This run uses the ASAP7 PDK with modified .lib files. The gates' delay, capacitance and power values were changed, so the results differ from those of the original ASAP7. The other PDK files (.lef, .gds, wire RC) are unchanged.

$ cat config.mk
export PLATFORM = asap7
export DESIGN_NAME = uart_tx_sched
export DESIGN_NICKNAME = d
export VERILOG_FILES = /design/src/rtl/uart_tx_sched_pkg.sv /design/src/rtl/uart_tx_sched_byte_fifo.sv /design/src/rtl/uart_tx_sched.sv
export SDC_FILE = /design/constraint.sdc
export NUM_CORES = 1
export LEC_CHECK = 0
export ABC_AREA = 1
export BUFFER_PORTS_ARGS = -buffer_cell BUFx4_ASAP7_75t_R
export CAP_MARGIN = 5
export CORE_MARGIN = 0.5
export CORE_UTILIZATION = 45
export CORNER = TC
export DETAILED_ROUTE_END_ITERATION = 10
export GPL_TIMING_DRIVEN = 0
export PLACE_DENSITY_LB_ADDON = 0.25
export SYNTH_ARGS = -nofsm -noshare
export SYNTH_HDL_FRONTEND = slang
export SYNTH_HIERARCHICAL = 1
export SYNTH_MINIMUM_KEEP_SIZE = 0
export SYNTH_SLANG_ARGS = --single-unit
export TC_NLDM_LIB_FILES = /design/modified/asap7sc7p5t_AO_RVT_TT_nldm_211120.lib /design/modified/asap7sc7p5t_INVBUF_RVT_TT_nldm_220122.lib /design/modified/asap7sc7p5t_OA_RVT_TT_nldm_211120.lib /design/modified/asap7sc7p5t_SIMPLE_RVT_TT_nldm_211120.lib /design/modified/asap7sc7p5t_SEQ_RVT_TT_nldm_220123.lib
export TNS_END_PERCENT = 5
$ cat constraint.sdc
# times in ps, capacitances in fF
create_clock -name clk -period 590 [get_ports clk]
set_input_delay 88.5 -clock clk [delete_from_list [all_inputs] [get_ports clk]]
set_output_delay 88.5 -clock clk [all_outputs]
set_load 0.5 [all_outputs]
$ cat src/rtl/uart_tx_sched_pkg.sv
// rtl/uart_tx_sched_pkg.sv - shared types and constants for the UART transmit scheduler
//
// Contents:
//   ADDR_W / XLEN          MMIO address and data widths
//   IO map constants       base address and UART register offsets
//   UART_STAT_BUSY_BIT     bit of UART_STAT that reports transmitter busy
//   tx_state_e             scheduler FSM state encoding
//   tx_word()              zero-extends a byte to an MMIO data word

package uart_tx_sched_pkg;

    localparam int ADDR_W = 32;
    localparam int XLEN   = 32;

    localparam logic [ADDR_W-1:0] IO_BASE_ADDR        = 32'h8000_0000;
    localparam logic [ADDR_W-1:0] IO_UART_TX_OFFSET   = 32'h0000_0010;
    localparam logic [ADDR_W-1:0] IO_UART_STAT_OFFSET = 32'h0000_0014;

    localparam logic [ADDR_W-1:0] UART_TX_ADDR_DEF   = IO_BASE_ADDR + IO_UART_TX_OFFSET;
    localparam logic [ADDR_W-1:0] UART_STAT_ADDR_DEF = IO_BASE_ADDR + IO_UART_STAT_OFFSET;

    localparam int UART_STAT_BUSY_BIT = 0;

    typedef enum logic [1:0] {
        S_IDLE  = 2'd0,
        S_POLL  = 2'd1,
        S_GAP   = 2'd2,
        S_WRITE = 2'd3
    } tx_state_e;

    function automatic logic [XLEN-1:0] tx_word(input logic [7:0] b);
        return {{(XLEN-8){1'b0}}, b};
    endfunction

endpackage

$ cat src/rtl/uart_tx_sched_byte_fifo.sv
// rtl/uart_tx_sched_byte_fifo.sv - synchronous FIFO buffering bytes awaiting transmission
//
// Ports:
//   clk, rst     clock, asynchronous active-high reset (empties the FIFO)
//   push         write push_data at the tail (ignored when full)
//   push_data    data to write
//   pop          drop the head entry (ignored when empty)
//   head         current head entry, valid when !empty
//   full, empty  occupancy flags
//   count        number of entries held, 0..DEPTH

module byte_fifo #(
    parameter int WIDTH = 8,
    parameter int DEPTH = 16
) (
    input  logic                     clk,
    input  logic                     rst,
    input  logic                     push,
    input  logic [WIDTH-1:0]         push_data,
    input  logic                     pop,
    output logic [WIDTH-1:0]         head,
    output logic                     full,
    output logic                     empty,
    output logic [$clog2(DEPTH):0]   count
);

    localparam int AW = $clog2(DEPTH);
    localparam int CW = AW + 1;

    logic [WIDTH-1:0] mem_q [DEPTH];
    logic [AW-1:0]    wr_ptr_q, wr_ptr_d;
    logic [AW-1:0]    rd_ptr_q, rd_ptr_d;
    logic [CW-1:0]    count_q, count_d;
    logic             do_push, do_pop;

    assign full    = (count_q == CW'(DEPTH));
    assign empty   = (count_q == '0);
    assign do_push = push && !full;
    assign do_pop  = pop && !empty;
    assign head    = mem_q[rd_ptr_q];
    assign count   = count_q;

    // DEPTH is a power of two, so pointer overflow is the modulo wrap.
    always_comb begin
        wr_ptr_d = wr_ptr_q;
        rd_ptr_d = rd_ptr_q;
        count_d  = count_q;
        if (do_push) begin
            wr_ptr_d = wr_ptr_q + AW'(1);
        end
        if (do_pop) begin
            rd_ptr_d = rd_ptr_q + AW'(1);
        end
        if (do_push && !do_pop) begin
            count_d = count_q + CW'(1);
        end else if (do_pop && !do_push) begin
            count_d = count_q - CW'(1);
        end
    end

    always_ff @(posedge clk or posedge rst) begin
        if (rst) begin
            wr_ptr_q <= '0;
            rd_ptr_q <= '0;
            count_q  <= '0;
        end else begin
            wr_ptr_q <= wr_ptr_d;
            rd_ptr_q <= rd_ptr_d;
            count_q  <= count_d;
        end
    end

    always_ff @(posedge clk) begin
        if (do_push) begin
            mem_q[wr_ptr_q] <= push_data;
        end
    end

endmodule

$ cat src/rtl/uart_tx_sched.sv
// rtl/uart_tx_sched.sv - buffered UART transmit front-end acting as an MMIO bus master
//
// Ports:
//   clk, rst                 clock, asynchronous active-high reset
//   in_valid/in_data/in_ready byte producer handshake (in_ready = !fifo_full)
//   mmio_req/we/addr/wdata   registered MMIO request, held while waiting for mmio_ready
//   mmio_rdata/mmio_ready    MMIO response; only rdata bit0 (busy) is used
//   fifo_count               bytes currently buffered
//   idle                     FIFO empty and scheduler idle

module uart_tx_sched
    import uart_tx_sched_pkg::*;
#(
    parameter int                FIFO_DEPTH     = 16,
    parameter int                POLL_GAP       = 4,
    parameter logic [ADDR_W-1:0] UART_TX_ADDR   = UART_TX_ADDR_DEF,
    parameter logic [ADDR_W-1:0] UART_STAT_ADDR = UART_STAT_ADDR_DEF
) (
    input  logic                          clk,
    input  logic                          rst,
    input  logic                          in_valid,
    input  logic [7:0]                    in_data,
    output logic                          in_ready,
    output logic                          mmio_req,
    output logic                          mmio_we,
    output logic [ADDR_W-1:0]             mmio_addr,
    output logic [XLEN-1:0]               mmio_wdata,
    input  logic [XLEN-1:0]               mmio_rdata,
    input  logic                          mmio_ready,
    output logic [$clog2(FIFO_DEPTH):0]   fifo_count,
    output logic                          idle
);

    localparam int CW    = $clog2(FIFO_DEPTH) + 1;
    localparam int GAP_W = (POLL_GAP < 2) ? 1 : $clog2(POLL_GAP);
    // POLL_GAP=0 still passes through S_GAP for exactly one cycle, which
    // gives the single req-low cycle between back-to-back polls.
    localparam logic [GAP_W-1:0] GAP_LOAD = (POLL_GAP == 0) ? '0 : GAP_W'(POLL_GAP - 1);

    tx_state_e         state_q, state_d;
    logic [GAP_W-1:0]  gap_cnt_q, gap_cnt_d;
    logic              mmio_req_q, mmio_req_d;
    logic              mmio_we_q, mmio_we_d;
    logic [ADDR_W-1:0] mmio_addr_q, mmio_addr_d;
    logic [XLEN-1:0]   mmio_wdata_q, mmio_wdata_d;

    logic              fifo_push, fifo_pop, fifo_full, fifo_empty;
    logic [7:0]        fifo_head;
    logic [CW-1:0]     fifo_cnt;
    logic              uart_busy;
    logic              more_after_pop;
    logic              unused_rdata;

    byte_fifo #(
        .WIDTH (8),
        .DEPTH (FIFO_DEPTH)
    ) u_fifo (
        .clk       (clk),
        .rst       (rst),
        .push      (fifo_push),
        .push_data (in_data),
        .pop       (fifo_pop),
        .head      (fifo_head),
        .full      (fifo_full),
        .empty     (fifo_empty),
        .count     (fifo_cnt)
    );

    assign in_ready   = !fifo_full;
    assign fifo_push  = in_valid && !fifo_full;
    assign fifo_pop   = (state_q == S_WRITE) && mmio_ready;
    assign uart_busy  = mmio_rdata[UART_STAT_BUSY_BIT];
    assign fifo_count = fifo_cnt;
    assign idle       = (state_q == S_IDLE) && (fifo_cnt == '0);

    // Occupancy after this cycle's pop, counting a same-cycle push.
    assign more_after_pop = (fifo_cnt > CW'(1)) || fifo_push;

    assign unused_rdata = ^mmio_rdata[XLEN-1:1];

    always_comb begin
        state_d   = state_q;
        gap_cnt_d = gap_cnt_q;
        case (state_q)
            S_IDLE: begin
                if (!fifo_empty) begin
                    state_d = S_POLL;
                end
            end
            S_POLL: begin
                if (mmio_ready) begin
                    if (!uart_busy) begin
                        state_d = S_WRITE;
                    end else begin
                        state_d   = S_GAP;
                        gap_cnt_d = GAP_LOAD;
                    end
                end
            end
            S_GAP: begin
                if (gap_cnt_q == '0) begin
                    state_d = S_POLL;
                end else begin
                    gap_cnt_d = gap_cnt_q - GAP_W'(1);
                end
            end
            S_WRITE: begin
                if (mmio_ready) begin
                    state_d = more_after_pop ? S_POLL : S_IDLE;
                end
            end
        endcase
    end

    // Bus outputs are a function of the next state so they appear registered
    // in the same cycle the FSM enters the state. The FIFO head cannot change
    // while in S_WRITE, so wdata stays stable across wait cycles.
    always_comb begin
        mmio_req_d   = 1'b0;
        mmio_we_d    = 1'b0;
        mmio_addr_d  = '0;
        mmio_wdata_d = '0;
        case (state_d)
            S_POLL: begin
                mmio_req_d  = 1'b1;
                mmio_addr_d = UART_STAT_ADDR;
            end
            S_WRITE: begin
                mmio_req_d   = 1'b1;
                mmio_we_d    = 1'b1;
                mmio_addr_d  = UART_TX_ADDR;
                mmio_wdata_d = tx_word(fifo_head);
            end
            default: begin
            end
        endcase
    end

    always_ff @(posedge clk or posedge rst) begin
        if (rst) begin
            state_q      <= S_IDLE;
            gap_cnt_q    <= '0;
            mmio_req_q   <= 1'b0;
            mmio_we_q    <= 1'b0;
            mmio_addr_q  <= '0;
            mmio_wdata_q <= '0;
        end else begin
            state_q      <= state_d;
            gap_cnt_q    <= gap_cnt_d;
            mmio_req_q   <= mmio_req_d;
            mmio_we_q    <= mmio_we_d;
            mmio_addr_q  <= mmio_addr_d;
            mmio_wdata_q <= mmio_wdata_d;
        end
    end

    assign mmio_req   = mmio_req_q;
    assign mmio_we    = mmio_we_q;
    assign mmio_addr  = mmio_addr_q;
    assign mmio_wdata = mmio_wdata_q;

endmodule

$ cat asap7_excerpts/config.mk
# Excerpt of asap7/config.mk
# The design's config.mk overrides what is set with ?=.
export DONT_USE_CELLS          = *x1p*_ASAP7* *xp*_ASAP7*
export DONT_USE_CELLS          += SDF* ICG*
export PLACE_DENSITY ?= 0.60
export MIN_ROUTING_LAYER       ?= M2
export MIN_CLK_ROUTING_LAYER   ?= M4
export MAX_ROUTING_LAYER       ?= M7
$ cat asap7_excerpts/tech.lef
# Excerpt of asap7/lef/asap7_tech_1x_201209.lef
LAYER M1
  TYPE ROUTING ;
  DIRECTION VERTICAL ;
  PITCH 0.036 ;
  WIDTH 0.018 ;
END M1
LAYER M2
  TYPE ROUTING ;
  DIRECTION HORIZONTAL ;
  WIDTH 0.018 ;
  PITCH 0.045 0.036 ;
END M2
LAYER M3
  TYPE ROUTING ;
  DIRECTION VERTICAL ;
  PITCH 0.036 ;
  WIDTH 0.018 ;
END M3
LAYER M4
  TYPE ROUTING ;
  DIRECTION HORIZONTAL ;
  PITCH 0.048 ;
  WIDTH 0.024 ;
END M4
LAYER M5
  TYPE ROUTING ;
  DIRECTION VERTICAL ;
  PITCH 0.048 ;
  WIDTH 0.024 ;
END M5
LAYER M6
  TYPE ROUTING ;
  DIRECTION HORIZONTAL ;
  PITCH 0.064 ;
  WIDTH 0.032 ;
END M6
LAYER M7
  TYPE ROUTING ;
  DIRECTION VERTICAL ;
  PITCH 0.064 ;
  WIDTH 0.032 ;
  TYPE ROUTING ;
  DIRECTION VERTICAL ;
END M7
# Excerpt of asap7/lef/asap7sc7p5t_28_R_1x_220121a.lef
SITE asap7sc7p5t
  CLASS CORE ;
  SIZE 0.054 BY 0.270 ;
END asap7sc7p5t
$ cat asap7_excerpts/setRC.tcl
# Excerpt of asap7/setRC.tcl
# kohm/um and fF/um, for estimates until the routed wires are extracted.
set_layer_rc -layer M2 -resistance 4.62311E-02 -capacitance 1.84542E-01
set_layer_rc -layer M3 -resistance 3.63251E-02 -capacitance 1.53955E-01
set_layer_rc -layer M4 -resistance 2.03083E-02 -capacitance 1.89434E-01
set_layer_rc -layer M5 -resistance 1.93005E-02 -capacitance 1.71593E-01
set_layer_rc -layer M6 -resistance 1.18619E-02 -capacitance 1.76146E-01
set_layer_rc -layer M7 -resistance 1.25311E-02 -capacitance 1.47030E-01
set_wire_rc -signal -resistance 3.23151E-02 -capacitance 1.73323E-01
set_wire_rc -clock -resistance 5.13971E-02 -capacitance 1.44549E-01
$ cat asap7_excerpts/modified/cells.lib
/* modified .lib (not the original values) */
/* Excerpt of the modified library that the flow read. Cells: for some kinds of gate, the type with
   the most total area after synthesis of the first run. Some cells of the worst setup path after
   synthesis of the first run are included. Some of that path's arcs have their delay table, with
   only the index points near the path's slews and loads. Where several tables fit an arc's edges,
   the slowest sets its delay; tables that set no delay on this path are left out. The other tables
   are samples, cut to their first index points. Units and nominal conditions, the same in each
   file, are given once. Everything else is left out. */
/* /design/modified/asap7sc7p5t_AO_RVT_TT_nldm_211120.lib (modified) */
library (asap7sc7p5t_AO_RVT_TT_nldm_211120) {
  delay_model : table_lookup;
  capacitive_load_unit (1,ff);
  leakage_power_unit : "1pW";
  time_unit : "1ps";
  voltage_unit : "1V";
  input_threshold_pct_fall : 50;
  input_threshold_pct_rise : 50;
  nom_voltage : 0.7;
  output_threshold_pct_fall : 50;
  output_threshold_pct_rise : 50;
  slew_lower_threshold_pct_fall : 10;
  slew_lower_threshold_pct_rise : 10;
  slew_upper_threshold_pct_fall : 90;
  slew_upper_threshold_pct_rise : 90;
  lu_table_template (delay_template_7x7_x1) {
    variable_1 : input_net_transition;
    variable_2 : total_output_net_capacitance;
  }
  cell (AO21x1_ASAP7_75t_R) {
    area : 0.08748;
    leakage_power () {
      value : 167.44;
    }
    pin (Y) {
      direction : output;
      function : "(A1 * A2) + (B)";
    }
    pin (A1) {
      direction : input;
      capacitance : 0.528224;
      rise_capacitance : 0.528224;
      fall_capacitance : 0.520105;
    }
    pin (A2) {
      direction : input;
      capacitance : 0.541519;
      rise_capacitance : 0.541519;
      fall_capacitance : 0.541129;
    }
    pin (B) {
      direction : input;
      capacitance : 0.5422;
      rise_capacitance : 0.536284;
      fall_capacitance : 0.5422;
    }
  }
  cell (AOI21x1_ASAP7_75t_R) {
    area : 0.11664;
    pin (Y) {
      direction : output;
      function : "(!A1 * !B) + (!A2 * !B)";
      timing () {
        related_pin : "B";
        timing_sense : negative_unate;
        timing_type : combinational;
        when : "(A1 * !A2)";
        cell_fall (delay_template_7x7_x1) {
          index_1 ("5, 10, 20, 40");
          index_2 ("1.44, 2.88, 5.76");
          values ( \
            "7.31132, 10.4333, 16.5645", \
            "8.78129, 11.9879, 18.1671", \
            "11.4552, 14.8917, 21.0819", \
            "15.2212, 19.9167, 27.3268" \
          );
        }
      }
    }
    pin (A1) {
      direction : input;
      capacitance : 1.05689;
      rise_capacitance : 1.04389;
      fall_capacitance : 1.05689;
    }
    pin (A2) {
      direction : input;
      capacitance : 0.915125;
      rise_capacitance : 0.915125;
      fall_capacitance : 0.914342;
    }
    pin (B) {
      direction : input;
      capacitance : 1.07765;
      rise_capacitance : 1.07765;
      fall_capacitance : 1.07578;
    }
  }
}
/* /design/modified/asap7sc7p5t_INVBUF_RVT_TT_nldm_220122.lib (modified) */
library (asap7sc7p5t_INVBUF_RVT_TT_nldm_211120) {
  lu_table_template (delay_template_7x7_x1) {
    variable_1 : input_net_transition;
    variable_2 : total_output_net_capacitance;
  }
  cell (BUFx2_ASAP7_75t_R) {
    area : 0.0729;
    leakage_power () {
      value : 305.594;
    }
    pin (Y) {
      direction : output;
      function : "A";
    }
    pin (A) {
      direction : input;
      capacitance : 0.454137;
      rise_capacitance : 0.454137;
      fall_capacitance : 0.454095;
    }
  }
  cell (BUFx6f_ASAP7_75t_R) {
    area : 0.1458;
    pin (Y) {
      direction : output;
      function : "A";
      timing () {
        related_pin : "A";
        timing_sense : positive_unate;
        timing_type : combinational;
        cell_fall (delay_template_7x7_x1) {
          index_1 ("10, 20, 40");
          index_2 ("5.76, 11.52");
          values ( \
            "13.5566, 16.1184", \
            "15.9657, 18.5278", \
            "20.1296, 22.7807" \
          );
        }
      }
    }
    pin (A) {
      direction : input;
      capacitance : 1.02244;
      rise_capacitance : 1.02144;
      fall_capacitance : 1.02244;
    }
  }
  cell (INVx1_ASAP7_75t_R) {
    area : 0.04374;
    leakage_power () {
      value : 100.271;
    }
    pin (Y) {
      direction : output;
      function : "!A";
      timing () {
        related_pin : "A";
        timing_sense : negative_unate;
        timing_type : combinational;
        cell_fall (delay_template_7x7_x1) {
          index_1 ("5, 10, 20, 40");
          index_2 ("1.44, 2.88, 5.76");
          values ( \
            "7.5566, 11.7703, 20.1813", \
            "9.14364, 13.3531, 21.7343", \
            "12.0369, 16.5615, 24.9273", \
            "16.0403, 22.1249, 31.5441" \
          );
        }
      }
    }
    pin (A) {
      direction : input;
      capacitance : 0.731515;
      rise_capacitance : 0.731515;
      fall_capacitance : 0.731183;
    }
  }
}
/* /design/modified/asap7sc7p5t_OA_RVT_TT_nldm_211120.lib (modified) */
library (asap7sc7p5t_OA_RVT_TT_nldm_211120) {
  lu_table_template (delay_template_7x7_x1) {
    variable_1 : input_net_transition;
    variable_2 : total_output_net_capacitance;
  }
  power_lut_template (power_template_7x7_x1) {
    variable_1 : input_transition_time;
    variable_2 : total_output_net_capacitance;
  }
  cell (OA21x2_ASAP7_75t_R) {
    area : 0.10206;
    leakage_power () {
      value : 341.418;
    }
    pin (Y) {
      direction : output;
      function : "(A1 * B) + (A2 * B)";
      timing () {
        related_pin : "A1";
        timing_sense : positive_unate;
        timing_type : combinational;
        cell_rise (delay_template_7x7_x1) {
          index_1 ("5, 10, 20");
          index_2 ("1.44, 2.88");
          values ( \
            "16.4072, 19.2759", \
            "17.5902, 20.457", \
            "20.1652, 22.9884" \
          );
        }
      }
      internal_power () {
        related_pin : "B";
        when : "(!A1 * A2)";
        rise_power (power_template_7x7_x1) {
          index_1 ("5, 10, 20");
          index_2 ("1.44, 2.88");
          values ( \
            "0.264313, 0.277086", \
            "0.258678, 0.271066", \
            "0.252311, 0.258045" \
          );
        }
      }
    }
    pin (A1) {
      direction : input;
      capacitance : 0.665621;
      rise_capacitance : 0.656574;
      fall_capacitance : 0.665621;
    }
    pin (A2) {
      direction : input;
      capacitance : 0.701869;
      rise_capacitance : 0.700709;
      fall_capacitance : 0.701869;
    }
    pin (B) {
      direction : input;
      capacitance : 0.687185;
      rise_capacitance : 0.687185;
      fall_capacitance : 0.678133;
    }
  }
}
/* /design/modified/asap7sc7p5t_SIMPLE_RVT_TT_nldm_211120.lib (modified) */
library (asap7sc7p5t_SIMPLE_RVT_TT_nldm_211120) {
  lu_table_template (delay_template_7x7_x1) {
    variable_1 : input_net_transition;
    variable_2 : total_output_net_capacitance;
  }
  power_lut_template (power_template_7x7_x1) {
    variable_1 : input_transition_time;
    variable_2 : total_output_net_capacitance;
  }
  cell (AND3x1_ASAP7_75t_R) {
    area : 0.08748;
    leakage_power () {
      value : 163.231;
    }
    pin (Y) {
      direction : output;
      function : "(A * B * C)";
      timing () {
        related_pin : "B";
        timing_sense : positive_unate;
        timing_type : combinational;
        cell_rise (delay_template_7x7_x1) {
          index_1 ("5, 10");
          index_2 ("0.72, 1.44, 2.88");
          values ( \
            "17.6771, 20.5637, 25.5435", \
            "18.5571, 21.4362, 26.4047" \
          );
        }
      }
    }
    pin (A) {
      direction : input;
      capacitance : 0.501292;
      rise_capacitance : 0.500737;
      fall_capacitance : 0.501292;
    }
    pin (B) {
      direction : input;
      capacitance : 0.470063;
      rise_capacitance : 0.470063;
      fall_capacitance : 0.459936;
    }
    pin (C) {
      direction : input;
      capacitance : 0.469446;
      rise_capacitance : 0.469446;
      fall_capacitance : 0.458385;
    }
  }
  cell (FAx1_ASAP7_75t_R) {
    area : 0.20412;
    leakage_power () {
      value : 358.599;
    }
    pin (CON) {
      direction : output;
      function : "(!A * !B) + (!A * !CI) + (!B * !CI)";
      timing () {
        related_pin : "B";
        timing_sense : negative_unate;
        timing_type : combinational;
        when : "(!A * CI)";
        cell_rise (delay_template_7x7_x1) {
          index_1 ("20, 40, 80");
          index_2 ("0.72, 1.44");
          values ( \
            "23.4092, 28.8841", \
            "29.1991, 34.7717", \
            "38.0066, 45.3709" \
          );
        }
      }
    }
    pin (SN) {
      direction : output;
      function : "(A * B * !CI) + (A * !B * CI) + (!A * B * CI) + (!A * !B * !CI)";
    }
    pin (A) {
      direction : input;
      capacitance : 1.99139;
      rise_capacitance : 1.98739;
      fall_capacitance : 1.99139;
    }
    pin (B) {
      direction : input;
      capacitance : 2.17641;
      rise_capacitance : 2.17549;
      fall_capacitance : 2.17641;
    }
    pin (CI) {
      direction : input;
      capacitance : 1.62896;
      rise_capacitance : 1.62661;
      fall_capacitance : 1.62896;
    }
  }
  cell (NAND2x1_ASAP7_75t_R) {
    area : 0.08748;
    leakage_power () {
      value : 217.14;
    }
    pin (Y) {
      direction : output;
      function : "(!A) + (!B)";
      timing () {
        related_pin : "A";
        timing_sense : negative_unate;
        timing_type : combinational;
        cell_rise (delay_template_7x7_x1) {
          index_1 ("5, 10, 20");
          index_2 ("2.88, 5.76");
          values ( \
            "17.593, 28.1377", \
            "19.2429, 29.7954", \
            "22.6211, 33.173" \
          );
        }
      }
      internal_power () {
        related_pin : "B";
        rise_power (power_template_7x7_x1) {
          index_1 ("5, 10, 20");
          index_2 ("0.72, 1.44, 2.88");
          values ( \
            "0.244308, 0.254026, 0.261897", \
            "0.234696, 0.242311, 0.251118", \
            "0.225188, 0.230982, 0.239758" \
          );
        }
      }
    }
    pin (A) {
      direction : input;
      capacitance : 0.871361;
      rise_capacitance : 0.871361;
      fall_capacitance : 0.839494;
    }
    pin (B) {
      direction : input;
      capacitance : 0.871491;
      rise_capacitance : 0.870182;
      fall_capacitance : 0.871491;
    }
  }
  cell (NOR2x1_ASAP7_75t_R) {
    area : 0.08748;
    leakage_power () {
      value : 208.44;
    }
    pin (Y) {
      direction : output;
      function : "(!A * !B)";
      timing () {
        related_pin : "A";
        timing_sense : negative_unate;
        timing_type : combinational;
        cell_fall (delay_template_7x7_x1) {
          index_1 ("40, 80");
          index_2 ("0.72, 1.44");
          values ( \
            "14.6685, 17.8118", \
            "19.834, 23.8209" \
          );
        }
      }
    }
    pin (A) {
      direction : input;
      capacitance : 0.911238;
      rise_capacitance : 0.877006;
      fall_capacitance : 0.911238;
    }
    pin (B) {
      direction : input;
      capacitance : 0.925634;
      rise_capacitance : 0.925634;
      fall_capacitance : 0.923386;
    }
  }
  cell (OR3x1_ASAP7_75t_R) {
    area : 0.08748;
    leakage_power () {
      value : 270.675;
    }
    pin (Y) {
      direction : output;
      function : "(A) + (B) + (C)";
      timing () {
        related_pin : "A";
        timing_sense : positive_unate;
        timing_type : combinational;
        cell_rise (delay_template_7x7_x1) {
          index_1 ("5, 10, 20");
          index_2 ("0.72, 1.44, 2.88");
          values ( \
            "10.2446, 12.601, 17.0791", \
            "11.5349, 13.8869, 18.372", \
            "13.7487, 16.1063, 20.5964" \
          );
        }
      }
    }
    pin (A) {
      direction : input;
      capacitance : 0.715726;
      rise_capacitance : 0.715726;
      fall_capacitance : 0.713189;
    }
    pin (B) {
      direction : input;
      capacitance : 0.669205;
      rise_capacitance : 0.655509;
      fall_capacitance : 0.669205;
    }
    pin (C) {
      direction : input;
      capacitance : 0.669551;
      rise_capacitance : 0.654577;
      fall_capacitance : 0.669551;
    }
  }
  cell (TIEHIx1_ASAP7_75t_R) {
    area : 0.04374;
    leakage_power () {
      value : 2.47267;
    }
    pin (H) {
      direction : output;
      function : "1";
    }
  }
  cell (XOR2x2_ASAP7_75t_R) {
    area : 0.16038;
    leakage_power () {
      value : 440.303;
    }
    pin (Y) {
      direction : output;
      function : "(A * !B) + (!A * B)";
      timing () {
        related_pin : "A";
        timing_sense : negative_unate;
        timing_type : combinational;
        when : "B";
        cell_rise (delay_template_7x7_x1) {
          index_1 ("10, 20");
          index_2 ("1.44, 2.88");
          values ( \
            "27.3765, 30.4584", \
            "30.0138, 33.0629" \
          );
        }
      }
    }
    pin (A) {
      direction : input;
      capacitance : 1.19709;
      rise_capacitance : 1.09089;
      fall_capacitance : 1.19709;
    }
    pin (B) {
      direction : input;
      capacitance : 1.26364;
      rise_capacitance : 1.26364;
      fall_capacitance : 1.25364;
    }
  }
}
/* /design/modified/asap7sc7p5t_SEQ_RVT_TT_nldm_220123.lib (modified) */
library (asap7sc7p5t_SEQ_RVT_TT_nldm_220123) {
  lu_table_template (delay_template_7x7) {
    variable_1 : input_net_transition;
    variable_2 : total_output_net_capacitance;
  }
  power_lut_template (passive_power_template_7x1) {
    variable_1 : input_transition_time;
  }
  cell (DFFASRHQNx1_ASAP7_75t_R) {
    area : 0.37908;
    pin (QN) {
      direction : output;
      function : "IQN";
      timing () {
        related_pin : "CLK";
        timing_sense : non_unate;
        timing_type : rising_edge;
        cell_rise (delay_template_7x7) {
          index_1 ("5, 10");
          index_2 ("1.44, 2.88, 5.76");
          values ( \
            "50.8253, 58.5014, 71.1978", \
            "52.376, 60.0574, 72.7546" \
          );
        }
      }
    }
    pin (CLK) {
      direction : input;
      capacitance : 0.402722;
      rise_capacitance : 0.402722;
      fall_capacitance : 0.401154;
    }
    pin (D) {
      direction : input;
      capacitance : 0.488661;
      rise_capacitance : 0.488661;
      fall_capacitance : 0.486117;
    }
    pin (RESETN) {
      direction : input;
      capacitance : 0.643617;
      rise_capacitance : 0.643617;
      fall_capacitance : 0.641472;
    }
    pin (SETN) {
      direction : input;
      capacitance : 0.939122;
      rise_capacitance : 0.937199;
      fall_capacitance : 0.939122;
    }
    ff (IQN,IQNN) {
      clear : "!SETN";
      clocked_on : "CLK";
      next_state : "!D";
      preset : "!RESETN";
    }
  }
  cell (DFFHQNx1_ASAP7_75t_R) {
    area : 0.2916;
    leakage_power () {
      value : 374.471;
    }
    pin (QN) {
      direction : output;
      function : "IQN";
    }
    pin (CLK) {
      direction : input;
      capacitance : 0.41302;
      rise_capacitance : 0.412786;
      fall_capacitance : 0.41302;
      internal_power () {
        when : "(!D * !QN)";
        fall_power (passive_power_template_7x1) {
          index_1 ("5, 10, 20");
          values ( \
            "0.723035, 0.71871, 0.711278" \
          );
        }
      }
    }
    pin (D) {
      direction : input;
      capacitance : 0.486175;
      rise_capacitance : 0.486175;
      fall_capacitance : 0.483464;
    }
    ff (IQN,IQNN) {
      clocked_on : "CLK";
      next_state : "!D";
    }
  }
}
Results with the modified .lib:
; Use of the excerpt's cells after synthesis of the first run
[synth_cell_usage]
columns = cell, count, total_area_um2
row1 = DFFHQNx1, 128, 37.325
row2 = OA21x2, 128, 13.064
row3 = NAND2x1, 139, 12.160
row4 = DFFASRHQNx1, 27, 10.235
row5 = AO21x1, 101, 8.835
row6 = BUFx2, 94, 6.853
row7 = AOI21x1, 39, 4.549
row8 = NOR2x1, 32, 2.799
row9 = AND3x1, 26, 2.274
row10 = INVx1, 42, 1.837
row11 = OR3x1, 20, 1.750
row12 = BUFx6f, 10, 1.458
row13 = XOR2x2, 9, 1.443
row14 = FAx1, 1, 0.204
row15 = TIEHIx1, 2, 0.087
row16 = types not in the excerpt (17), 74, 10.483
row17 = total, 872, 115.357

; Cell delays on the worst setup path before layout of the first run
; No wires, ideal clock.
[synth_path_start]
path_type = flip-flop to flip-flop
launch_clk_at_ps = 0.0
[synth_arcs]
columns = cell, pins, edges, input_transition_ps, load_cap_fF, cell_delay_ps, t_out_ps
row1 = DFFASRHQNx1, CLK->QN, rise->rise, 0.0, 5.34, 67.8, 67.8
row2 = AND2x4, A->Y, rise->rise, 53.8, 2.73, 21.5, 89.3
row3 = AND3x1, B->Y, rise->rise, 9.5, 0.73, 18.5, 107.8
row4 = INVx1, A->Y, rise->fall, 10.1, 1.86, 10.4, 118.2
row5 = AND2x2, B->Y, fall->fall, 13.4, 0.73, 15.7, 133.9
row6 = INVx1, A->Y, fall->rise, 5.9, 1.08, 7.8, 141.8
row7 = AOI21x1, B->Y, rise->fall, 10.8, 1.52, 9.2, 150.9
row8 = BUFx6f, A->Y, fall->fall, 16.8, 8.94, 16.6, 167.5
row9 = NAND2x1, A->Y, fall->rise, 10.1, 3.53, 21.7, 189.2
row10 = INVx1, A->Y, rise->fall, 35.7, 2.18, 18.1, 207.3
row11 = FAx1, B->CON, fall->rise, 20.4, 1.41, 28.7, 236.1
row12 = NOR2x1, A->Y, rise->fall, 45.9, 0.54, 14.6, 250.7
row13 = AO21x1, B->Y, fall->fall, 14.2, 1.20, 21.6, 272.3
row14 = XOR2x2, A->Y, fall->rise, 11.6, 0.49, 25.8, 298.1
[synth_path_end]
t_arrival_ps = 298.1
t_required_ps = 573.3
path_slack_ps = 275.2

Results with the modified .lib:
==> results.py, run 1 <==
metrics = {
    "cells_and_area": {
        "drive_above_1_share_pct": 34.23,
        "fill_cells": 1336,
        "syn_to_final_growth_pct": 12.41,
        "multi_input_area_um2": 54.85,
        "stdcell_area_um2": 129.7,
        "num_antenna_cells": 0,
        "seq_area_um2": 47.56,
        "num-nets-final": 1037,
    },
    "synthesis": {
        "ys_types": 32,
        "syn-mean-instance-area_um2": 0.1323,
        "yosysSeqAreaShare_pct": 41.23,
        "synthTopCellsByCount": "NAND2x1 (139), DFFHQNx1 (128), OA21x2 (128), AO21x1 (101), BUFx2 (94)",
        "ys.flop_type": "DFFHQNx1",
        "ys_ff_latch": 155,
        "synth_area_um2": 115.4,
        "synth_top_area_cell": "DFFHQNx1",
        "yosys_warnings": 33,
        "syn_inst": 872,
        "async_flop_share_pct": 17.42,
        "synth.most_common_cell": "NAND2x1",
        "yosysTopAreaCellShare_pct": 32.36,
        "synth_area_leaders": "DFFHQNx1 (32%), OA21x2 (11%), NAND2x1 (11%)",
    },
    "critical_path": {
        "reg2reg_slack_ps": 257,
        "crit_fanout": 10,
        "cpMostUsedCell": "INVx1",
        "end_kind": "flop",
        "crit_slowest_cell": "DFFASRHQNx1",
        "worstSetupPathType": "flop to flop",
        "reg2reg_depth": 13,
        "max_stage_delay_ps": 74,
        "crit_buf_inv": 4,
        "crit_path_start_kind": "flop",
        "crit_family": "simple AND/OR/NAND/NOR gates",
        "arrival_ps": 371,
        "cp_cell_sequence": "AND2x4 -> AND3x1 -> INVx1 -> AND2x2 -> INVx1 -> AOI21x1 -> BUFx6f -> NAND2x1 -> INVx1 -> FAx1 -> NOR2x1 -> AO21x1 -> XOR2x2",
        "required_ps": 627,
        "critical_path_cell_count": 13,
    },
    "power": {
        "switching_share_pct": 27.42,
        "p_sw_w": 0.0006783,
        "p_leak_nw": 208.2,
        "combPwrFrac_pct": 50.4,
        "peakVddDrop_uv": 7746,
        "p_per_area_nw_per_um2": 19080,
        "power.internal_w": 0.001796,
        "p_clk_share_pct": 15.4,
        "p_seq_share_pct": 34.2,
    },
    "global_route": {
        "grt_max_degree": 18,
        "grt_pass1_vias": 6571,
        "gr-usage-all-layers_pct": 10.20,
        "grt_pass1_wl_mm": 3.582,
        "grt.overflow.total": 0,
    },
    "clock_tree": {
        "htreeDepth": 4,
        "cts.reportedPaths.clkPinSlew_ps": 11,
        "cts_hold_buf": 0,
        "numCtsBuffers": 17,
        "cts_tree": "done",
        "clockBufferDepth": 2,
        "clock-sinks": 155,
        "clk_latency_ps": 53,
        "cts_resized": 0,
        "cts_root_buf": "BUFx4",
        "cts_setup_buffers": 0,
    },
    "placement": {
        "place_ws_ps": 257.8,
        "gp_congestion": 0.5777,
        "dpl_cell_area_um2": 124.6,
        "io_buffers": 24,
        "dp.final_hpwl_mm": 1.702,
    },
    "routing": {
        "m2_length_um": 997,
        "num_vias": 7527,
        "drtPass1Iterations": 4,
        "wl_per_cell_um": 2.116,
        "wl_m3_mm": 1.141,
        "postRouteAntennaNets": 0,
        "vias_per_cell": 6.703,
        "drc_errors": 0,
        "drtIter0Drc": 106,
        "m4_length_um": 202,
        "routed_wl_mm": 2.376,
    },
    "die": {
        "std_cell_rows": 59,
        "fp.dieW_um": 17.01,
        "start_util_pct": 45.46,
        "dieArea_um2": 289.3,
        "pin_count": 117,
        "core-area_um2": 253.8,
        "die-height_um": 17.01,
    },
    "sta": {
        "tns_ps": 0,
        "grt_setup_unrepaired": "false",
        "skew_ps": 4.268,
        "slew_viol_final": 0,
        "period_minus_slack_ps": 333.5,
        "setup_violations": 0,
        "tightestPinTransition_ps": 99.14,
        "hold_viol": 0,
        "post-route-period-util_pct": 56.52,
        "max_freq_ghz": 2.999,
        "final.setup.worst_slack_ps": 256.5,
        "slew_headroom_pct": 69.02,
    },
    "run_status": {
        "outcome": "completed",
    },
    "worst_hold_path": {
        "hp-class": "flop to flop",
        "hold_depth": 1,
    },
    "flow_run": {
        "maxCapViolations": 0,
    },
}
## per-layer routing
| layer | vias to the layer above | track usage, % | share of wire, % |
|---|---|---|---|
| M7 | - | 0 | 0 |
| M6 | 0 | 0 | 0 |
| M5 | 0 | 2.090 | 1.5 |
| M4 | 45 | 1.981 | 8.5 |
| M3 | 380 | 20.02 | 48 |
| M2 | 4131 | 25.87 | 42 |
| M1 | 2971 | - | - |
## cell families (layout without fill, tap and decap cells)
logic type	Yosys count	after routing	synth area share (%)
xor gates and xnor gates	9	9	1.251
and+or+nand+nor	258	258	21.57
adders and majority gates	1	1	0.1769
buffers and inverters	163	219	11.11
other	3	80	0.1138
DFF	155	155	41.23
AOI/OAI and AO/OA	283	283	24.54
## path summary, 6_finish.rpt
check / from / to
worst max-delay path: u_fifo/count[2] / u_fifo/count[3]
worst min-delay path: gap_cnt_q[1] / gap_cnt_q[1]
worst max register to register: u_fifo/count[2] / u_fifo/count[3]
worst min register to register: gap_cnt_q[1] / gap_cnt_q[1]
max in group asynchronous: rst / u_fifo/rd_ptr_q[3]
min in group asynchronous: rst / mmio_we
## metrics by stage
step | hold slack, ps | utilization [%] | instances | total power (W)
final | 53.86 | 51.10 | 1123 | 0.002474
after global routing | 55.18 | 51.10 | 1123 | 0.002535
after CTS | 53.58 | 51.10 | 1123 | 0.002475
after detailed placement | 52.85 | 49.11 | 1091 | 0.002099
after global placement | 53.45 | 49.11 | 1091 | 0.002095
after floorplan | 50.53 | - | 949 | 0.001943
## state kept, by name, summed over array words and instances (netlist names)
register         flops
mmio_we              1
mmio_wdata           8
state_q              1
u_fifo/count         5
u_fifo/rd_ptr_q      4
u_fifo/wr_ptr_q      4
u_fifo/mem_q       128
mmio_addr            2
gap_cnt_q            2
## power groups by stage
stage | registers, W | logic, W | clock network, W
after floorplan | 0.000842 | 0.00110 | 0
after global placement | 0.000856 | 0.00124 | 0
after detailed placement | 0.000855 | 0.00124 | 0
after CTS | 0.000847 | 0.00125 | 0.000382
after global routing | 0.000855 | 0.00129 | 0.000391
final | 0.000846 | 0.00125 | 0.000381
## layout make-up
type                            instances  share of cell area, %
Sequential cell                       155                  36.68
Timing Repair Buffer                   24                  1.889
Buffer                                116                  8.185
Clock buffer                           18                  2.653
Clock inverter                         14                  1.248
Tie cell                               80                  2.698
Multi-Input combinational cell        551                  42.30
Tap cell                              118                  2.653
Inverter                               47                  1.698
## cells in the final DEF (no fill, tap or decap), types with 17 or more instances in the layout
| cell type | synthesis | routed |
|---|---|---|
| AOI21x1 | 39 | 39 |
| DFFHQNx1 | 128 | 128 |
| TIEHIx1 | 2 | 27 |
| OR3x1 | 20 | 20 |
| NAND2x1 | 139 | 139 |
| DFFASRHQNx1 | 27 | 27 |
| NAND2x2 | 17 | 17 |
| NOR2x1 | 32 | 32 |
| BUFx2 | 94 | 95 |
| BUFx4 | 0 | 25 |
| AND3x1 | 26 | 26 |
| OA21x2 | 128 | 128 |
| INVx1 | 42 | 42 |
| AO21x1 | 101 | 101 |
| TIELOx1 | 1 | 53 |
(Power assumes the default switching activity.)
==> run 2: changes to the inputs <==
clock period = 280 ps   (was 590 ps; I/O delays follow)
Results with the modified .lib:
==> run 2 against run 1 <==
Net effect: the run now ends with setup timing unresolved; global-route usage up 0.15 points; critical path depth increased by 1; sequential power is 110% higher; routed wire length increased by 1.6%; non-clock buffer count grew 24; die area is the same; core utilization rose by 0.94 points; largest power group unchanged.
==> results.py, run 2 (synthesis gave the netlist of run 1 again) <==
metrics = {
    "routing": {
        "postRouteAntennaNets": 0,
        "drc_errors": 0,
        "vias_per_cell": 6.694,
        "drtIter0Drc": 157,
        "wl_per_cell_um": 2.106,
        "drtPass1Iterations": 3,
        "num_vias": 7671,
        "routed_wl_mm": 2.413,
    },
    "cells_and_area": {
        "max_flop_register": "u_fifo/mem_q",
        "drive_above_1_share_pct": 36.48,
        "final_common_cell": "NAND2x1",
        "num_antenna_cells": 0,
        "largest_reg_flops": 128,
        "syn_to_final_growth_pct": 14.48,
        "mostFrequentLayoutCells": "NAND2x1 (134), OA21x2 (128), DFFHQNx1 (128)",
        "fill_cells": 1330,
        "num-nets-final": 1061,
    },
    "power": {
        "p_sw_w": 0.001411,
        "p_seq_share_pct": 33.6,
        "p_per_area_nw_per_um2": 40090,
        "switching_share_pct": 26.65,
        "p_leak_nw": 218.6,
        "power.total_w": 0.005294,
        "p_clk_share_pct": 14.1,
        "power.internal_w": 0.003883,
        "combPwrFrac_pct": 52.3,
        "peakVddDrop_uv": 13020,
    },
    "clock_tree": {
        "numCtsBuffers": 17,
        "cts.reportedPaths.clkPinSlew_ps": 12,
        "clockBufferDepth": 2,
        "clock-sinks": 155,
        "cts_root_buf": "BUFx4",
        "cts_hold_buf": 0,
        "htreeDepth": 4,
        "clk_latency_ps": 53,
        "cts_tree": "done",
    },
    "global_route": {
        "grt_pass1_wl_mm": 3.637,
        "gr-usage-all-layers_pct": 10.35,
        "grt_pass1_vias": 6910,
        "grt.overflow.total": 0,
        "grt_max_degree": 17,
    },
    "sta": {
        "period_minus_slack_ps": 285.9,
        "post-route-period-util_pct": 102.1,
        "final.setup.worst_slack_ps": -5.921,
        "slew_viol_final": 0,
        "max_freq_ghz": 3.497,
        "tightestPinTransition_ps": 98.70,
        "setup_violations": 6,
        "grt_setup_unrepaired": "true",
        "slew_headroom_pct": 69.16,
        "hold_viol": 0,
        "skew_ps": 4.739,
        "tns_ps": -13.58,
    },
    "critical_path": {
        "worstSetupPathType": "flop to flop",
        "required_ps": 314,
        "end_kind": "flop",
        "r2r_end": "u_fifo/count[3]",
        "reg2reg_depth": 14,
        "r2r_start": "u_fifo/count[1]",
        "crit_fanout": 5,
        "arrival_ps": 320,
        "crit_path_start_kind": "flop",
        "reg2reg_slack_ps": -6,
    },
    "worst_hold_path": {
        "hold_depth": 2,
        "holdCritStartpoint": "in_data[6]",
        "whs_endpoint": "u_fifo/mem_q[5][6]",
        "hp-class": "input pin to flop",
    },
    "flow_run": {
        "maxCapViolations": 0,
    },
    "placement": {
        "dp.final_hpwl_mm": 1.711,
        "gp_congestion": 0.5868,
        "io_buffers": 24,
    },
    "die": {
        "fp.dieW_um": 17.01,
        "pin_count": 117,
        "dieArea_um2": 289.3,
        "start_util_pct": 45.46,
        "core-area_um2": 253.8,
        "die-height_um": 17.01,
        "std_cell_rows": 59,
    },
    "run_status": {
        "outcome": "finished with violations",
        "violations": "setup timing",
    },
}
## run 2: power by group through the flow
stage	clock, W	combinational, W	sequential (W)
after floorplan	0	0.00232	0.00177
after global placement	0	0.00261	0.00180
after detailed placement	0	0.00262	0.00180
after CTS	0.000753	0.00272	0.00178
after global routing	0.000770	0.00285	0.00180
final	0.000748	0.00277	0.00178
## run 2: metrics by stage
stage                     instance area (um2)  instances  util, %  hold WS, ps  setup slack, ps
after floorplan                         118.8        949        -        44.51           -28.32
after global placement                  124.7       1091    49.13        53.49           -43.26
after detailed placement                124.7       1091    49.13        53.23           -43.56
after CTS                               130.9       1141    51.57        10.37           -6.785
after global routing                    132.1       1146    52.04        8.643           -16.04
final                                   132.1       1146    52.04        11.42           -5.921
## run 2: area by class of cell
class                           instances  area (um2)  area share, %
Buffer                                116       10.85          8.214
Clock buffer                           19       3.558          2.694
Clock inverter                         12      0.8019         0.6072
Inverter                               47       2.231          1.689
Multi-Input combinational cell        551       55.27          41.85
Sequential cell                       155       47.56          36.01
Tap cell                              118       3.441          2.605
Tie cell                               80       3.499          2.650
Timing Repair Buffer                   48       4.855          3.676
## run 2: worst max-delay path, cell delays in order (launching register included)
cell and delay (ps):
DFFASRHQNx1 51, BUFx6f 13, AND2x4 13, AND3x1 17
INVx1 8, AND2x2 16, INVx2 6, AOI21x1 8
BUFx6f 15, AOI21x1 13, AOI21x1 15, FAx1 30
NOR2x1 12, AO21x1 21, XOR2x2 26
## run 2: per-layer routing
layer  vias up  global-route usage, %  wire, um
M1        3018                      -         -
M2        4199                  24.96       970
M3         397                  20.97      1197
M4          57                  2.696       210
M5           0                  1.934        34
M6           0                      0         0
M7           -                      0         0
## run 2: what timing repair did
action | CTS | global route
endpoints found under the setup margin | 78 | 27
resized for setup | 3 | 18
pin swaps | 4 | 8
setup buffers | 19 | 5
## run 2: how the worst max path moves through the flow
stage,startpoint,to,cells past startpoint
after floorplan,u_fifo/count[2],u_fifo/count[3],13
after global placement,u_fifo/count[2],u_fifo/count[3],13
after detailed placement,u_fifo/count[2],u_fifo/count[3],13
after CTS,u_fifo/count[1],u_fifo/count[3],14
after global routing,u_fifo/count[1],u_fifo/count[3],14
final,u_fifo/count[1],u_fifo/count[3],14
==> run 3: changes to the inputs <==
CORE_UTILIZATION = 42   (was 45)
REMOVE_ABC_BUFFERS = 1   (was default)
Results with the modified .lib:
==> run 3 against run 2 <==
Net effect: critical endpoint is now u_fifo/mem_q[7][1]; largest cell class unchanged; critical path type unchanged; largest power group unchanged; core utilization down 6.0 points; power down 0.46%; clock power up 7.5%; routed wire length down 8.7%; the run still ends with setup timing unresolved; final cell count down 7.2%.
==> results.py, run 3 (synthesis gave the netlist of run 1 again) <==
metrics = {
    "power": {
        "combPwrFrac_pct": 51.0,
        "p_leak_nw": 186.2,
        "p_sw_w": 0.001365,
        "p_clk_share_pct": 15.3,
        "p_per_area_nw_per_um2": 42060,
        "peakVddDrop_uv": 14860,
        "switching_share_pct": 25.91,
        "power.total_w": 0.005270,
        "power.internal_w": 0.003904,
        "p_seq_share_pct": 33.8,
    },
    "sta": {
        "skew_ps": 4.734,
        "slew_headroom_pct": 63.87,
        "grt_setup_unrepaired": "true",
        "final.setup.worst_slack_ps": -1.615,
        "fin_hold_ws_ps": 13.37,
        "slew_viol_final": 0,
        "period_minus_slack_ps": 281.6,
        "tns_ps": -3.142,
        "hold_viol": 0,
        "setup_violations": 4,
        "post-route-period-util_pct": 100.6,
        "max_freq_ghz": 3.551,
        "tightestPinTransition_ps": 115.6,
    },
    "routing": {
        "wl_m3_mm": 1.053,
        "m4_length_um": 147,
        "num_vias": 7336,
        "postRouteAntennaNets": 0,
        "drtPass1Iterations": 4,
        "drtIter0Drc": 95,
        "wl_per_cell_um": 2.070,
        "vias_per_cell": 6.895,
        "routed_wl_mm": 2.203,
        "m2_length_um": 965,
        "drc_errors": 0,
    },
    "cells_and_area": {
        "syn_to_final_growth_pct": 8.607,
        "num-nets-final": 974,
        "largest_reg_flops": 128,
        "final_common_cell": "NAND2x1",
        "max_flop_register": "u_fifo/mem_q",
        "num_antenna_cells": 0,
        "drive_above_1_share_pct": 30.79,
        "mostFrequentLayoutCells": "NAND2x1 (138), OA21x2 (128), DFFHQNx1 (128)",
        "fill_cells": 1411,
    },
    "die": {
        "die-height_um": 17.57,
        "core-area_um2": 272.2,
        "dieArea_um2": 308.8,
        "pin_count": 117,
        "start_util_pct": 42.39,
        "fp.dieW_um": 17.57,
        "std_cell_rows": 61,
    },
    "clock_tree": {
        "cts.reportedPaths.clkPinSlew_ps": 10,
        "cts_root_buf": "BUFx4",
        "cts_tree": "done",
        "htreeDepth": 4,
        "clock-sinks": 155,
        "cts_hold_buf": 0,
        "clockBufferDepth": 2,
        "clk_latency_ps": 53,
        "numCtsBuffers": 17,
    },
    "global_route": {
        "grt_pass1_wl_mm": 3.349,
        "gr-usage-m3_pct": 17.02,
        "gr-usage-all-layers_pct": 8.769,
        "m4_usage_pct": 1.913,
        "m2_usage_pct": 22.23,
        "grt_pass1_vias": 6360,
        "grt_max_degree": 36,
        "busiest_layer": "M2",
        "grt.overflow.total": 0,
    },
    "critical_path": {
        "crit_path_start_kind": "flop",
        "arrival_ps": 320,
        "end_kind": "flop",
        "worstSetupPathType": "flop to flop",
        "crit_fanout": 16,
        "cp_cell_sequence": "AND2x4 -> AND3x1 -> INVx1 -> AND2x2 -> INVx2 -> AOI21x1 -> BUFx6f -> AND3x2 -> NAND2x2 -> NAND2x1 -> OA21x2",
        "crit_slowest_cell": "DFFASRHQNx1",
        "required_ps": 319,
        "max_stage_delay_ps": 56,
    },
    "placement": {
        "gp_congestion": 0.5441,
        "dp.final_hpwl_mm": 1.334,
        "io_buffers": 32,
        "place_ws_ps": -206.7,
    },
    "run_status": {
        "violations": "setup timing",
        "outcome": "finished with violations",
    },
    "flow_run": {
        "maxCapViolations": 0,
    },
    "worst_hold_path": {
        "hp-class": "input pin to async pin",
    },
}
==> run 3: cell types whose count changed in the layout (fill, tap and decap cells not counted), sizes merged <==
| cell | delta |
|---|---|
| INV | -1 |
| BUF | -85 |
==> run 3: worst max-delay path: cells and delay by family (launching register included) <==
family | cells | cell delay (ps)
flip-flops | 1 | 56
AO/OA/AOI/OAI | 2 | 35
buffers and inverters | 3 | 30
AND/OR/NAND/NOR | 6 | 136
==> run 3: what timing repair did <==
item                                    in CTS  in global routing
pin swaps                                    9                 17
endpoints found under the setup margin     146                138
cloned                                       0                  1
resized for setup                           10                 11
setup buffers                               27                 13
==> run 3: metal layers <==
layer / vias to the layer above / share of wire [%]
M7: - / 0
M6: 0 / 0
M5: 0 / 1.7
M4: 56 / 6.7
M3: 336 / 48
M2: 4100 / 44
M1: 2844 / -
==> run 3: layout make-up <==
class / instances / area, um2 / area share [%]
multi-input cells: 551 / 55.08 / 43.97
tie cells: 80 / 3.499 / 2.793
inverters: 47 / 2.435 / 1.943
clock buffers: 22 / 4.024 / 3.212
repair buffers: 76 / 8.340 / 6.657
clock inverters: 10 / 0.6707 / 0.5353
well taps: 122 / 3.558 / 2.840
flip-flops and latches: 155 / 47.56 / 37.96
repair inverters: 1 / 0.1166 / 0.09310
==> run 3: path summary, 6_finish.rpt <==
check / from / to / slack (ps) / depth (start not counted)
setup / recovery: u_fifo/count[2] / u_fifo/mem_q[7][1] / -2 / 11
hold reg to reg: gap_cnt_q[1] / gap_cnt_q[1] / 53 / 1
setup reg to reg: u_fifo/count[2] / u_fifo/mem_q[7][1] / -2 / 11
min in group clk: in_data[2] / u_fifo/mem_q[4][2] / 21 / 2
max in group asynchronous: rst / u_fifo/wr_ptr_q[0] / 235 / 2
hold / removal: rst / state_q[1] / 13 / 2
==> run 3: power groups by stage <==
stage                     Clock (W)  Combinational [W]  Sequential, W
after detailed placement          0            0.00246        0.00186
after floorplan                   0            0.00202        0.00185
after CTS                  0.000810            0.00263        0.00178
after global placement            0            0.00224        0.00189
final                      0.000804            0.00269        0.00178
after global routing       0.000831            0.00278        0.00180
==> run 3: stage by stage <==
step | cell area (um2) | std cells | util (%)
2_1_floorplan | 108.1 | 833 | -
3_3_place_gp | 114.9 | 987 | 42.23
3_5_place_dp | 116.5 | 993 | 42.82
4_1_cts | 124.0 | 1051 | 45.55
5_1_grt | 125.3 | 1064 | 46.04
6_report | 125.3 | 1064 | 46.04
